`src/rtl/sequenciador_pilha_pkg.sv`:
```
// Shared definitions for the stack-machine sequencer: opcodes, ALU function
// codes, error codes, FSM encoding and the opcode-to-ALU decode.
package sequenciador_pilha_pkg;

    localparam logic [2:0] OP_NOP  = 3'd0;
    localparam logic [2:0] OP_PUSH = 3'd1;
    localparam logic [2:0] OP_POP  = 3'd2;
    localparam logic [2:0] OP_ADD  = 3'd3;
    localparam logic [2:0] OP_SUB  = 3'd4;
    localparam logic [2:0] OP_AND  = 3'd5;
    localparam logic [2:0] OP_OR   = 3'd6;
    localparam logic [2:0] OP_NOT  = 3'd7;

    localparam logic [2:0] ULA_ADD = 3'd0;
    localparam logic [2:0] ULA_SUB = 3'd1;
    localparam logic [2:0] ULA_AND = 3'd2;
    localparam logic [2:0] ULA_OR  = 3'd3;
    localparam logic [2:0] ULA_NOT = 3'd4;

    localparam logic [1:0] ERR_NONE  = 2'b00;
    localparam logic [1:0] ERR_UNDER = 2'b01;
    localparam logic [1:0] ERR_OVER  = 2'b10;

    typedef enum logic [2:0] {
        ST_IDLE = 3'd0,
        ST_PUSH = 3'd1,
        ST_POP1 = 3'd2,
        ST_CAP1 = 3'd3,
        ST_POP2 = 3'd4,
        ST_CAP2 = 3'd5,
        ST_EXEC = 3'd6,
        ST_ERR  = 3'd7
    } state_t;

    function automatic logic [2:0] ula_func(input logic [2:0] op);
        logic [2:0] f;
        case (op)
            OP_ADD:  f = ULA_ADD;
            OP_SUB:  f = ULA_SUB;
            OP_AND:  f = ULA_AND;
            OP_OR:   f = ULA_OR;
            OP_NOT:  f = ULA_NOT;
            default: f = ULA_ADD;
        endcase
        return f;
    endfunction

endpackage

```
`src/rtl/sequenciador_pilha_if.sv`:
```
// Bus bundle between the sequencer and its environment (control unit,
// operand stack and ALU). slave = sequencer side, master = environment side.
interface sequenciador_pilha_if #(
    parameter int DATA_W = 16,
    parameter int CNT_W  = 5
) ();
    logic              instr_valid;
    logic              instr_ready;
    logic [2:0]        instr_op;
    logic [DATA_W-1:0] instr_imm;
    logic              pilha_push;
    logic              pilha_pop;
    logic [DATA_W-1:0] pilha_din;
    logic [DATA_W-1:0] pilha_dout;
    logic [DATA_W-1:0] ula_a;
    logic [DATA_W-1:0] ula_b;
    logic [2:0]        ula_op;
    logic [DATA_W-1:0] ula_res;
    logic              done;
    logic [DATA_W-1:0] resultado;
    logic [CNT_W-1:0]  profundidade;
    logic              erro;
    logic [1:0]        erro_cod;

    modport slave (
        input  instr_valid, instr_op, instr_imm, pilha_dout, ula_res,
        output instr_ready, pilha_push, pilha_pop, pilha_din,
               ula_a, ula_b, ula_op, done, resultado, profundidade,
               erro, erro_cod
    );

    modport master (
        output instr_valid, instr_op, instr_imm, pilha_dout, ula_res,
        input  instr_ready, pilha_push, pilha_pop, pilha_din,
               ula_a, ula_b, ula_op, done, resultado, profundidade,
               erro, erro_cod
    );
endinterface

```
`src/rtl/sequenciador_pilha.sv`:
```
// Stack-machine execution sequencer: accepts one instruction at a time,
// sequences stack pops/pushes around the ALU and guards depth limits.
module sequenciador_pilha
    import sequenciador_pilha_pkg::*;
#(
    parameter int DATA_W = 16,
    parameter int DEPTH  = 16,
    parameter int CNT_W  = 5
) (
    input  logic               clk,
    input  logic               rst,
    sequenciador_pilha_if.slave bus
);

    state_t            r_state;
    logic [2:0]        r_op;
    logic [DATA_W-1:0] r_imm;
    logic [DATA_W-1:0] r_a;
    logic [DATA_W-1:0] r_b;
    logic [CNT_W-1:0]  r_depth;
    logic              r_erro;
    logic [1:0]        r_erro_cod;
    logic [DATA_W-1:0] r_resultado;
    logic              r_nop_done;

    logic [CNT_W-1:0]  w_need;
    logic              w_underflow;
    logic              w_overflow;

    // Operand count required by the offered opcode, used for the underflow guard.
    always_comb begin
        w_need = {CNT_W{1'b0}};
        case (bus.instr_op)
            OP_POP, OP_NOT:                 w_need = CNT_W'(1);
            OP_ADD, OP_SUB, OP_AND, OP_OR:  w_need = CNT_W'(2);
            default:                        w_need = {CNT_W{1'b0}};
        endcase
    end

    assign w_underflow = (r_depth < w_need);
    assign w_overflow  = (bus.instr_op == OP_PUSH) && (r_depth == CNT_W'(DEPTH));

    // Sequencer FSM with depth counter, operand capture and sticky error state.
    always_ff @(posedge clk) begin
        if (rst) begin
            r_state     <= ST_IDLE;
            r_op        <= OP_NOP;
            r_imm       <= {DATA_W{1'b0}};
            r_a         <= {DATA_W{1'b0}};
            r_b         <= {DATA_W{1'b0}};
            r_depth     <= {CNT_W{1'b0}};
            r_erro      <= 1'b0;
            r_erro_cod  <= ERR_NONE;
            r_resultado <= {DATA_W{1'b0}};
            r_nop_done  <= 1'b0;
        end else begin
            r_nop_done <= 1'b0;
            case (r_state)
                ST_IDLE: begin
                    if (bus.instr_valid) begin
                        r_op  <= bus.instr_op;
                        r_imm <= bus.instr_imm;
                        if (w_underflow) begin
                            r_state    <= ST_ERR;
                            r_erro     <= 1'b1;
                            r_erro_cod <= ERR_UNDER;
                        end else if (w_overflow) begin
                            r_state    <= ST_ERR;
                            r_erro     <= 1'b1;
                            r_erro_cod <= ERR_OVER;
                        end else if (bus.instr_op == OP_NOP) begin
                            r_nop_done <= 1'b1;
                        end else if (bus.instr_op == OP_PUSH) begin
                            r_state <= ST_PUSH;
                        end else begin
                            r_state <= ST_POP1;
                        end
                    end
                end
                ST_PUSH: begin
                    r_resultado <= r_imm;
                    r_depth     <= r_depth + CNT_W'(1);
                    r_state     <= ST_IDLE;
                end
                ST_POP1: begin
                    r_depth <= r_depth - CNT_W'(1);
                    r_state <= ST_CAP1;
                end
                ST_CAP1: begin
                    r_b <= bus.pilha_dout;
                    if (r_op == OP_POP) begin
                        r_resultado <= bus.pilha_dout;
                        r_state     <= ST_IDLE;
                    end else if (r_op == OP_NOT) begin
                        r_state <= ST_EXEC;
                    end else begin
                        r_state <= ST_POP2;
                    end
                end
                ST_POP2: begin
                    r_depth <= r_depth - CNT_W'(1);
                    r_state <= ST_CAP2;
                end
                ST_CAP2: begin
                    r_a     <= bus.pilha_dout;
                    r_state <= ST_EXEC;
                end
                ST_EXEC: begin
                    r_resultado <= bus.ula_res;
                    r_depth     <= r_depth + CNT_W'(1);
                    r_state     <= ST_IDLE;
                end
                ST_ERR: begin
                    r_state <= ST_ERR;
                end
                default: begin
                    r_state <= ST_IDLE;
                end
            endcase
        end
    end

    // Moore output decode; the retire cycle forwards the value being retired.
    always_comb begin
        bus.instr_ready = 1'b0;
        bus.pilha_push  = 1'b0;
        bus.pilha_pop   = 1'b0;
        bus.pilha_din   = {DATA_W{1'b0}};
        bus.ula_a       = {DATA_W{1'b0}};
        bus.ula_b       = {DATA_W{1'b0}};
        bus.ula_op      = 3'd0;
        bus.done        = r_nop_done;
        bus.resultado   = r_resultado;
        case (r_state)
            ST_IDLE: bus.instr_ready = 1'b1;
            ST_PUSH: begin
                bus.pilha_push = 1'b1;
                bus.pilha_din  = r_imm;
                bus.done       = 1'b1;
                bus.resultado  = r_imm;
            end
            ST_POP1: bus.pilha_pop = 1'b1;
            ST_CAP1: begin
                if (r_op == OP_POP) begin
                    bus.done      = 1'b1;
                    bus.resultado = bus.pilha_dout;
                end else begin
                    bus.done = 1'b0;
                end
            end
            ST_POP2: bus.pilha_pop = 1'b1;
            ST_EXEC: begin
                bus.ula_op = ula_func(r_op);
                if (r_op == OP_NOT) begin
                    bus.ula_a = r_b;
                    bus.ula_b = {DATA_W{1'b0}};
                end else begin
                    bus.ula_a = r_a;
                    bus.ula_b = r_b;
                end
                bus.pilha_push = 1'b1;
                bus.pilha_din  = bus.ula_res;
                bus.resultado  = bus.ula_res;
                bus.done       = 1'b1;
            end
            default: bus.instr_ready = 1'b0;
        endcase
    end

    assign bus.profundidade = r_depth;
    assign bus.erro         = r_erro;
    assign bus.erro_cod     = r_erro_cod;

endmodule

```
`src/flat_wrapper.sv`:
```
// flat-port wrapper written by rule: the top's interface ports become plain ports
module sequenciador_pilha_flat import sequenciador_pilha_pkg::*;
#(
    parameter int DATA_W = 16,
    parameter int DEPTH  = 16,
    parameter int CNT_W  = 5
)
  (clk, rst, bus_instr_valid, bus_instr_op, bus_instr_imm, bus_pilha_dout, bus_ula_res, bus_instr_ready, bus_pilha_push, bus_pilha_pop, bus_pilha_din, bus_ula_a, bus_ula_b, bus_ula_op, bus_done, bus_resultado, bus_profundidade, bus_erro, bus_erro_cod);
  sequenciador_pilha_if #(.DATA_W(DATA_W), .CNT_W(CNT_W)) bus_i ();
  input  logic clk;
  input  logic rst;
  input wire logic [$bits(bus_i.instr_valid)-1:0] bus_instr_valid;
  input wire logic [$bits(bus_i.instr_op)-1:0] bus_instr_op;
  input wire logic [$bits(bus_i.instr_imm)-1:0] bus_instr_imm;
  input wire logic [$bits(bus_i.pilha_dout)-1:0] bus_pilha_dout;
  input wire logic [$bits(bus_i.ula_res)-1:0] bus_ula_res;
  output wire logic [$bits(bus_i.instr_ready)-1:0] bus_instr_ready;
  output wire logic [$bits(bus_i.pilha_push)-1:0] bus_pilha_push;
  output wire logic [$bits(bus_i.pilha_pop)-1:0] bus_pilha_pop;
  output wire logic [$bits(bus_i.pilha_din)-1:0] bus_pilha_din;
  output wire logic [$bits(bus_i.ula_a)-1:0] bus_ula_a;
  output wire logic [$bits(bus_i.ula_b)-1:0] bus_ula_b;
  output wire logic [$bits(bus_i.ula_op)-1:0] bus_ula_op;
  output wire logic [$bits(bus_i.done)-1:0] bus_done;
  output wire logic [$bits(bus_i.resultado)-1:0] bus_resultado;
  output wire logic [$bits(bus_i.profundidade)-1:0] bus_profundidade;
  output wire logic [$bits(bus_i.erro)-1:0] bus_erro;
  output wire logic [$bits(bus_i.erro_cod)-1:0] bus_erro_cod;
  assign bus_i.instr_valid = bus_instr_valid;
  assign bus_i.instr_op = bus_instr_op;
  assign bus_i.instr_imm = bus_instr_imm;
  assign bus_i.pilha_dout = bus_pilha_dout;
  assign bus_i.ula_res = bus_ula_res;
  assign bus_instr_ready = bus_i.instr_ready;
  assign bus_pilha_push = bus_i.pilha_push;
  assign bus_pilha_pop = bus_i.pilha_pop;
  assign bus_pilha_din = bus_i.pilha_din;
  assign bus_ula_a = bus_i.ula_a;
  assign bus_ula_b = bus_i.ula_b;
  assign bus_ula_op = bus_i.ula_op;
  assign bus_done = bus_i.done;
  assign bus_resultado = bus_i.resultado;
  assign bus_profundidade = bus_i.profundidade;
  assign bus_erro = bus_i.erro;
  assign bus_erro_cod = bus_i.erro_cod;
  sequenciador_pilha #(.DATA_W(DATA_W), .DEPTH(DEPTH), .CNT_W(CNT_W)) u_core (.clk(clk), .rst(rst), .bus(bus_i));
endmodule
```
`config.mk`:
```
export PLATFORM = ihp-sg13g2
export DESIGN_NAME = sequenciador_pilha_flat
export DESIGN_NICKNAME = d
export VERILOG_FILES = /design/src/rtl/sequenciador_pilha_pkg.sv /design/src/rtl/sequenciador_pilha_if.sv /design/src/rtl/sequenciador_pilha.sv /design/src/flat_wrapper.sv
export SDC_FILE = /design/constraint.sdc
export NUM_CORES = 1
export LEC_CHECK = 0
export BUFFER_PORTS_ARGS = -buffer_cell sg13g2_buf_4
export CAP_MARGIN = 0
export CORE_ASPECT_RATIO = 0.6
export CORE_MARGIN = 35
export CORE_UTILIZATION = 36
export CTS_BUF_LIST = sg13g2_buf_2 sg13g2_buf_4 sg13g2_buf_8
export DETAILED_ROUTE_END_ITERATION = 10
export GPL_TIMING_DRIVEN = 0
export PLACE_DENSITY = 0.6
export SYNTH_ARGS = -nofsm -noshare
export SYNTH_HDL_FRONTEND = slang
export SYNTH_SLANG_ARGS = --single-unit
```
`constraint.sdc`:
```
create_clock -name clk -period 1.1 [get_ports clk]
set_input_delay 0.11 -clock clk [delete_from_list [all_inputs] [get_ports clk]]
set_output_delay 0.11 -clock clk [all_outputs]
set_load 0.05 [all_outputs]
```
# After elaboration in Yosys (flattened, before gate mapping)
# Index checks and enable logic that the tools add are counted.
[word_totals] ff_bits=79 inputBits=54 out_inout_bits=79
[classes] n_addsub=2 order_cmp=1 n_eq_ne=22 muxes=29 n_bitwise=2 n_reduce_logical=13
[op_table] op="2-to-1 mux 16 bit" count=5
[op_table] op="case mux 16 bit (3 select lines)" count=1
[op_table] op="== test 3 bit (second input constant)" count=12
[op_table] op="case mux 16 bit (2 select lines)" count=1
[op_table] op="case mux 3 bit (7 select lines)" count=1
[op_table] op="2-to-1 mux 3 bit" count=6
[op_table] op="== test 3 x 2 -> 1 bit (second input constant)" count=5
[op_table] op="case mux 3 bit (4 select lines)" count=1
[op_table] op="case mux 5 bit (2 select lines)" count=1
[op_table] op="2-to-1 mux 2 bit" count=4
[op_table] op="2-to-1 mux 1 bit" count=7
[op_table] op="== test 3 x 1 -> 1 bit (second input constant)" count=2
[op_table] op="logical NOT 3 bit" count=2
[op_table] op="OR reduction 2 bit" count=3
[op_table] op="adder 5 x 1 -> 5 bit (second input constant)" count=1
[op_table] op="== test 5 bit (second input constant)" count=1
[op_table] op="< comparator 5 x 2 -> 1 bit" count=1
[op_table] op="OR reduction 5 bit" count=1
[op_table] op="subtractor 5 x 1 -> 5 bit (second input constant)" count=1
[op_table] op="inequality test 4 x 2 -> 1 bit (second input constant)" count=1
[op_table] op="case mux 2 bit (2 select lines)" count=1
[op_table] op="AND reduction 2 bit" count=2
[op_table] op="nonzero test 2 bit" count=2
[op_table] op="OR reduction 4 bit" count=1
[op_table] op="other kinds (5)" count=6

# Depth between registers and ports, before layout
# Gate-level depths: netlist of run 1.
[logic_depth] depth_word=7 ltp_mapped=8

# Worst setup path after synthesis of run 1
# No wires, ideal clock.
[synth_path] kind="register to output" startpoint="register u_core.r_state[2]" endpoint="output bus_ula_op[1]" t_arrival_ps=1191 slack_ps=-201 path_stages_with_launch=8 path_cell_list="dfrbpq_1 -> buf_4 -> nor2b_1 -> and2_1 -> buf_2 -> buf_1 -> nand2_1 -> a21oi_1"
[synth_via] elab_chain_cells=2
[synth_rtl] item="from (decl)" line="sequenciador_pilha.sv:15" rtl="state_t r_state;"
[synth_rtl] item="from (signal assigned)" line="sequenciador_pilha.sv:46" rtl="r_state <= ST_IDLE;"
[synth_rtl] item="from (signal assigned)" line="sequenciador_pilha.sv:64" rtl="r_state <= ST_ERR;"
[synth_rtl] item="from (signal assigned)" line="sequenciador_pilha.sv:68" rtl="r_state <= ST_ERR;"
[synth_rtl] item="== test 3 bit" line="sequenciador_pilha.sv:134" rtl="case (r_state)"
[synth_rtl] item="2-to-1 mux 3 bit" line="sequenciador_pilha.sv:134"
[synth_rtl] item="to (decl)" line="flat_wrapper.sv:23" rtl="output wire logic [$bits(bus_i.ula_op)-1:0] bus_ula_op;"
# No other way between the ends.

# Final worst setup path of run 1
[layout_path] startpoint="register u_core.r_state[1]" endpoint="output bus_resultado[15]"
[layout_via] elab_chain_cells=2 elab_cells_between_ends=4 cone_classes="eq/ne: 3; mux: 1"
[layout_rtl] item="== test 3 bit, or another cell as far along" line="sequenciador_pilha.sv:134"
[layout_rtl] item="case mux 16 bit (3 select lines) (*)"
[layout_rtl] item="to (decl)" line="flat_wrapper.sv:25" rtl="output wire logic [$bits(bus_i.resultado)-1:0] bus_resultado;"
# Every way passes the cells marked *; elsewhere a longest branch is shown, timed or not.

==> run_results.csv, run 1 <==
group,metric,value,unit
status,status,"finished with violations",
status,violations,"fanout limit, setup timing",
setup_path,crit_path_max_fanout,6,
floorplanning,die-width,263.8,um
final_layout,nets,1001,
global_routing,grt_pass1_wl,43030,um
synthesis,top_count_cell_post_synth,"sg13g2_nand2_1",
placement,placement.cell_area,11290,um2
setup_path,worstReg2RegEnd,"u_core.r_resultado[6]",
timing,finalCritPeriodShare,1.371,
final_layout,final_cell_area,15240,um2
pwr,power.static_leakage,602.8,nW
timing,slew_headroom,0.8873,
setup_path,critPathRequiredTime,0.99,ns
setup_path,worst_reg2reg_path_depth,14,
setup_path,cell_type_group_with_the_largest_total_delay_on_the_critical_path,"buffers and inverters",
detailed_routing,wl_metal3,14470,um
cts,clk_path_buf_depth,2,
timing,timing.final.hold_violations,0,
global_routing,globalRouteTotalUtil,0.08022,
timing,fin_skew,0.005897,ns
floorplanning,core_area,21940,um2
cts,cts_hold_repair.buffers,0,
timing,max_clock_freq,0.6632,GHz
pwr,clockPowerShare,0.166,
detailed_routing,wl_per_cell,31.68,um
setup_path,rr_startpoint,"u_core.r_state[1]",
synthesis,yosysUniqueCellTypes,33,
placement,hpwlAfterDp,22600,um
synthesis,gate_count_after_technology_mapping,574,
synthesis,syn-cell-area,8110,um2
synthesis,yosys.area.top_type,"sg13g2_dfrbpq_1",
setup_path,data_arrival_time_of_the_critical_path,1.40,ns
setup_path,ff2ff_setup_slack,-0.35,ns
synthesis,synthFlopType,"sg13g2_dfrbpq_1",
setup_path,crit_path_max_cell_delay,0.19,ns
setup_path,cp-start-kind,"flop",
floorplanning,num_rows,30,
floorplanning,die_area,49130,um2
pwr,power_switching_share,0.3033,
hold_path,number_of_cells_on_the_worst_hold_path,3,
timing,drv_fanout,1,
cts,cts_buffers,17,
detailed_routing,detailroute.via_count,5298,
cts,cts.sink_count,79,
timing,setup_repair_after_global_routing_missed_its_margin,"true",
detailed_routing,antenna_violating_nets_post_route,0,
timing,timing.final.setup_violations,125,
hold_path,hold_path.startpoint,"bus_instr_imm[10]",
floorplanning,initial_utilization,0.3697,
placement,placement.io_buffers,131,
detailed_routing,wl,30380,um
floorplanning,ioPinCount,133,
hold_path,hold_path_end,"u_core.r_imm[10]",
setup_path,path_class,"reg -> out",
cts,worst_skew_pair.late_latency,0.23,ns
setup_path,worstSetupEndpointType,"primary output",
placement,gp_routability_congestion,0.5550,
pwr,pwr_density_cell,871.3,nW/um2
detailed_routing,drt_iter0_markers,357,
timing,worst-slew-pin-transition,0.2825,ns
pwr,worst_ir_drop_vdd,17.90,mV
cts,ctsHtreeMaxLevel,4,
cts,tritoncts,"built",
floorplanning,taps,0,
global_routing,first_global_vias,5538,
synthesis,yosysWarnings,1,
synthesis,yosysSeqAreaShare,0.4772,
synthesis,synth_common_cells,"184 x sg13g2_nand2_1, 91 x sg13g2_a21oi_1, 79 x sg13g2_dfrbpq_1",
timing,finalCriticalPeriod,1.508,ns
pwr,pwr-share-comb,0.479,
timing,finalWorstSetupSlack,-0.4079,ns
detailed_routing,drt-metal2-wl,14880,um
synthesis,ys_seq_elements,79,
detailed_routing,first_pass_iters,5,
global_routing,grt_start_max_net_pins,17,
pwr,power.share.sequential,0.354,
final_layout,antennaDiodeCount,0,
timing,timing.setup.tns,-30.30,ns
cts,cts.root.buffer_cell,"sg13g2_buf_8",
hold_path,worst_hold_path_type,"in -> reg",
synthesis,syn-mean-instance-area,14.13,um2
setup_path,crit_slowest_cell,"sg13g2_dfrbpq_2",
detailed_routing,detail_route.drc_violations,0,
final_layout,drive_gt1_frac,0.4765,
synthesis,synth_largest_type_area_fraction,0.4772,
timing,max_slew_violation_count,0,
setup_path,cells_along_the_critical_path,"buf_8, buf_16, nand2b_1, nor2_2, buf_8, buf_2, a21o_1, a221oi_1, inv_2, buf_8",
detailed_routing,metal4WireLength,993,um
setup_path,critical_path.startpoint,"u_core.r_state[1]",
pwr,power.switching,4.027,mW
global_routing,global_route.overflow_total,0,
synthesis,synth.area.top_cells,"sg13g2_dfrbpq_1 48%, sg13g2_nand2_1 16%, sg13g2_a21oi_1 10%",
flow_run,drv.max_cap_violation_count,0,
global_routing,antenna_found_initial,0,
pwr,internal_portion_of_total_power,9.248,mW
setup_path,cpMostUsedCell,"sg13g2_buf_8",
cts,clkSlewWorstSetupHoldPaths,0.03,ns
final_layout,area_delta_synth_final,87.87,%
detailed_routing,vias_per_cell,5.525,
setup_path,critPathBufInv,6,
floorplanning,fp.dieH,186.3,um
worst reg2reg max path: stages (launching register included):
cell	delay [ns]
sg13g2_dfrbpq_2	0.20
sg13g2_buf_8	0.08
sg13g2_buf_16	0.07
sg13g2_buf_2	0.07
sg13g2_o21ai_1	0.07
sg13g2_buf_1	0.08
sg13g2_buf_1	0.06
sg13g2_buf_1	0.06
sg13g2_buf_2	0.08
sg13g2_a221oi_1	0.13
sg13g2_buf_2	0.14
sg13g2_buf_8	0.09
sg13g2_buf_16	0.08
sg13g2_nand2_2	0.05
sg13g2_o21ai_1	0.06
layer usage:
layer,global-route usage,share of wire
Metal5,0,0.0010
Metal4,0.001859,0.033
Metal3,0.1419,0.48
Metal2,0.1813,0.49
sequential cells by signal, summed over array words and instances, names as in the netlist, 2 cells and up:
signal                   cells
u_core.r_imm                16
u_core.r_state               3
u_core.r_resultado          16
u_core.bus.profundidade      5
u_core.r_a                  16
u_core.bus.erro_cod          2
u_core.r_b                  16
u_core.r_op                  3
logic make-up (layout without fill, tap and decap cells):
logic type	Yosys count	after routing	share of synthesized area
AOI/OAI and AO/OA	142	142	0.1752
xor gates and xnor gates	5	5	0.008949
buffers and inverters	67	374	0.06219
DFF	79	79	0.4772
other	1	79	0.0008949
and+or+nand+nor	280	280	0.2756
power by group through the flow:
stage               sequential (mW)  clock, mW  combinational (mW)
finish                         4.70       2.21                6.36
global route                   4.73       2.35                6.70
CTS                            4.69       2.22                5.94
detailed placement             4.68          0                3.75
global placement               4.66          0                3.57
floorplan                      4.76          0                2.29
worst max path at each step:
| stage | endpoint | slack, ns | cells after the start |
|---|---|---|---|
| 6_report | bus_resultado[15] | -0.41 | 10 |
| 5_1_grt | bus_resultado[3] | -0.51 | 10 |
| 4_1_cts | bus_resultado[3] | -0.42 | 10 |
| 3_5_place_dp | bus_pilha_din[10] | -0.83 | 11 |
| 3_3_place_gp | bus_resultado[9] | -0.37 | 8 |
| 2_1_floorplan | bus_ula_a[6] | -0.11 | 6 |
repair_timing:
item                                    CTS  global route
setup buffers                           120            26
resized for setup                       324            44
endpoints found under the setup margin  136           147
cloned                                    0             0
pin swaps                                69            47
cells in the final DEF (no fill, tap or decap), drive strengths merged:
| master | n |
|---|---|
| nand2b | 12 |
| buf | 352 |
| xnor2 | 2 |
| a21o | 3 |
| nor3 | 6 |
| and3 | 4 |
| and2 | 37 |
| xor2 | 3 |
| o21ai | 25 |
| nand3 | 3 |
| nand2 | 185 |
| and4 | 1 |
| a21oi | 92 |
| a22oi | 1 |
| or3 | 1 |
| nor2b | 6 |
| dfrbpq | 79 |
| nand3b | 1 |
| inv | 22 |
| tiehi | 79 |
| nor2 | 17 |
| nor4 | 2 |
| or2 | 2 |
| a221oi | 21 |
| nand4 | 3 |
through the flow:
stage	hold slack, ns	util	total power [mW]	std cells	worst slack (ns)
floorplan	0.2132	-	7.052	652	-0.1082
global placement	0.2716	0.5027	8.237	783	-0.3744
detailed placement	0.2756	0.5146	8.428	819	-0.8252
CTS	0.02823	0.6786	12.85	944	-0.4214
global route	0.01244	0.6946	13.78	959	-0.5083
finish	0.04418	0.6946	13.28	959	-0.4079
cell type report:
type	count	area [um2]
inverters	21	143.3
fillers	996	6699
clock inverters	1	5.443
clock buffers	30	518.9
multi-input cells	427	4396
repair buffers	284	4868
tie cells	79	573.4
flip-flops and latches	79	3885
plain buffers	38	847.3
(Power assumes the default switching activity.)
==> run 2: changes to the inputs <==
Settings changed: RECOVER_POWER set to 25.
==> run 2 against run 1 <==
  * Die area is the same
  * Utilization fell by 0.20 points
  * The flow still finishes with violations (fanout limit, setup timing)
  * Critical path type unchanged
  * Critical endpoint unchanged
  * Via count shrank 0.68%
  * Worst setup slack is essentially flat
  * Largest cell class unchanged
  * Routed wire length shrank 0.10%
==> run_results.csv, run 2 (same netlist as run 1, synthesis figures left out) <==
group,metric,value,unit
status,status,"finished with violations",
status,violations,"fanout limit, setup timing",
setup_path,critPathBufInv,6,
setup_path,worstSetupEndpointType,"primary output",
global_routing,first_global_vias,5538,
floorplanning,core_area,21940,um2
global_routing,globalRouteTotalUtil,0.08022,
global_routing,grt_pass1_wl,43030,um
final_layout,drive_gt1_frac,0.4703,
pwr,report.power.total,13.23,mW
cts,ctsHtreeMaxLevel,4,
floorplanning,fp.dieH,186.3,um
cts,worst_skew_pair.late_latency,0.23,ns
timing,finalCritPeriodShare,1.371,
setup_path,cell_type_group_with_the_largest_total_delay_on_the_critical_path,"buffers and inverters",
placement,place_ws,-0.8252,ns
final_layout,antennaDiodeCount,0,
floorplanning,die-width,263.8,um
cts,cts.sink_count,79,
cts,clkSlewWorstSetupHoldPaths,0.03,ns
pwr,clockPowerShare,0.167,
global_routing,global_route.overflow_total,0,
final_layout,finish.cell_count_without_fillers,959,
hold_path,worst_hold_path_type,"in -> reg",
timing,max_clock_freq,0.6632,GHz
floorplanning,ioPinCount,133,
setup_path,crit_path_max_cell_delay,0.19,ns
timing,worst-slew-pin-transition,0.2931,ns
detailed_routing,vias_per_cell,5.487,
setup_path,crit_slowest_cell,"sg13g2_dfrbpq_2",
hold_path,number_of_cells_on_the_worst_hold_path,3,
pwr,internal_portion_of_total_power,9.207,mW
pwr,power.switching,4.022,mW
timing,finalCriticalPeriod,1.508,ns
pwr,power.share.sequential,0.355,
final_layout,area_delta_synth_final,87.34,%
timing,max_slew_violation_count,0,
cts,cts_buffers,17,
timing,finalWorstSetupSlack,-0.4078,ns
final_layout,final_cell_mix,"125 x sg13g2_buf_8, 114 x sg13g2_nand2_1, 92 x sg13g2_buf_1, 79 x sg13g2_tiehi",
pwr,pwr-share-comb,0.478,
setup_path,crit_end,"bus_resultado[15]",
detailed_routing,detailroute.via_count,5262,
setup_path,worst_reg2reg_path_depth,14,
detailed_routing,drt_iter0_markers,357,
floorplanning,num_rows,30,
setup_path,critPathRequiredTime,0.99,ns
pwr,power.static_leakage,604.4,nW
floorplanning,initial_utilization,0.3697,
timing,slew_headroom,0.8831,
timing,drv_fanout,1,
pwr,pwr_density_cell,870.7,nW/um2
pwr,worst_ir_drop_vdd,17.93,mV
cts,tritoncts,"built",
cts,clk_path_buf_depth,2,
detailed_routing,antenna_violating_nets_post_route,0,
placement,hpwlAfterDp,22600,um
final_layout,nets,1001,
timing,timing.final.hold_violations,0,
timing,fin_skew,0.006225,ns
placement,placed_cells_incl_taps,819,
cts,cts.root.buffer_cell,"sg13g2_buf_8",
detailed_routing,metal4WireLength,862,um
detailed_routing,drt-metal2-wl,15000,um
timing,timing.final.setup_violations,125,
flow_run,drv.max_cap_violation_count,0,
floorplanning,die_area,49130,um2
global_routing,antenna_found_initial,0,
detailed_routing,wl_metal3,14470,um
setup_path,path_class,"reg -> out",
setup_path,rr_startpoint,"u_core.r_state[1]",
placement,gp_routability_congestion,0.5550,
timing,setup_repair_after_global_routing_missed_its_margin,"true",
global_routing,grt_start_max_net_pins,17,
setup_path,cpMostUsedCell,"sg13g2_buf_8",
pwr,power_switching_share,0.3040,
detailed_routing,first_pass_iters,4,
setup_path,cp-start-kind,"flop",
detailed_routing,detail_route.drc_violations,0,
placement,placement.io_buffers,131,
setup_path,data_arrival_time_of_the_critical_path,1.40,ns
setup_path,cells_along_the_critical_path,"buf_8, buf_16, nand2b_1, nor2_2, buf_8, buf_2, a21o_1, a221oi_1, inv_2, buf_8",
setup_path,critical_path.startpoint,"u_core.r_state[1]",
setup_path,worstReg2RegEnd,"u_core.r_resultado[6]",
floorplanning,taps,0,
setup_path,timing.critical_path.depth,10,
setup_path,crit_path_max_fanout,6,
detailed_routing,wl_per_cell,31.64,um
final_layout,mostFrequentLayoutCell,"sg13g2_buf_8",
setup_path,ff2ff_setup_slack,-0.35,ns
detailed_routing,wl,30350,um
==> run 2: what timing repair did <==
item	CTS	global route
pin swaps	69	47
endpoints found under the setup margin	136	147
setup buffers	120	26
gates resized for setup	324	44
hold buffers	0	0
==> run 2: power groups by stage <==
stage          clock network [mW]  logic [mW]  registers, mW
2_1_floorplan                   0        2.29           4.76
3_3_place_gp                    0        3.57           4.66
3_5_place_dp                    0        3.75           4.68
4_1_cts                      2.22        5.94           4.69
5_1_grt                      2.35        6.65           4.73
6_report                     2.20        6.32           4.70
==> run 2: area by class of cell <==
class	instances	area, um2
Buffer	38	847.3
Sequential cell	79	3885
Inverter	21	143.3
Clock buffer	30	518.9
Timing Repair Buffer	284	4824
Fill cell	998	6742
Tie cell	79	573.4
Multi-Input combinational cell	427	4396
Clock inverter	1	5.443
==> run 2: how the worst min path moves through the flow <==
| stage | from | to | slack (ns) |
|---|---|---|---|
| after floorplan | bus_instr_imm[0] | u_core.r_imm[0] | 0.21 |
| after global placement | u_core.r_resultado[12] | u_core.r_resultado[12] | 0.27 |
| after detailed placement | u_core.bus.erro | u_core.bus.erro | 0.28 |
| after CTS | bus_instr_imm[10] | u_core.r_imm[10] | 0.03 |
| after global routing | bus_instr_imm[10] | u_core.r_imm[10] | 0.01 |
| final | bus_instr_imm[10] | u_core.r_imm[10] | 0.04 |
==> run 2: layer usage <==
metal / share of wire / global-route usage / up-vias
Metal1: - / - / 2654
Metal2: 0.49 / 0.1813 / 2437
Metal3: 0.48 / 0.1419 / 166
Metal4: 0.028 / 0.001859 / 5
Metal5: 0.00043 / 0 / -
==> run 2: per-stage QoR <==
stage	util	instance area (um2)	setup TNS [ns]	hold slack [ns]
after floorplan	-	9126	-3.501	0.2132
after global placement	0.5027	11030	-19.90	0.2716
after detailed placement	0.5146	11290	-48.56	0.2756
after CTS	0.6786	14890	-27.28	0.02823
after global routing	0.6926	15190	-38.95	0.01244
final	0.6926	15190	-30.44	0.04342
==> run 2: worst reg2reg max path: stages (launching register included) <==
cell             delay, ns
sg13g2_dfrbpq_2       0.20
sg13g2_buf_8          0.08
sg13g2_buf_16         0.07
sg13g2_buf_2          0.07
sg13g2_o21ai_1        0.07
sg13g2_buf_1          0.08
sg13g2_buf_1          0.06
sg13g2_buf_1          0.06
sg13g2_buf_2          0.08
sg13g2_a221oi_1       0.13
sg13g2_buf_2          0.14
sg13g2_buf_8          0.09
sg13g2_buf_16         0.08
sg13g2_nand2_2        0.05
sg13g2_o21ai_1        0.06
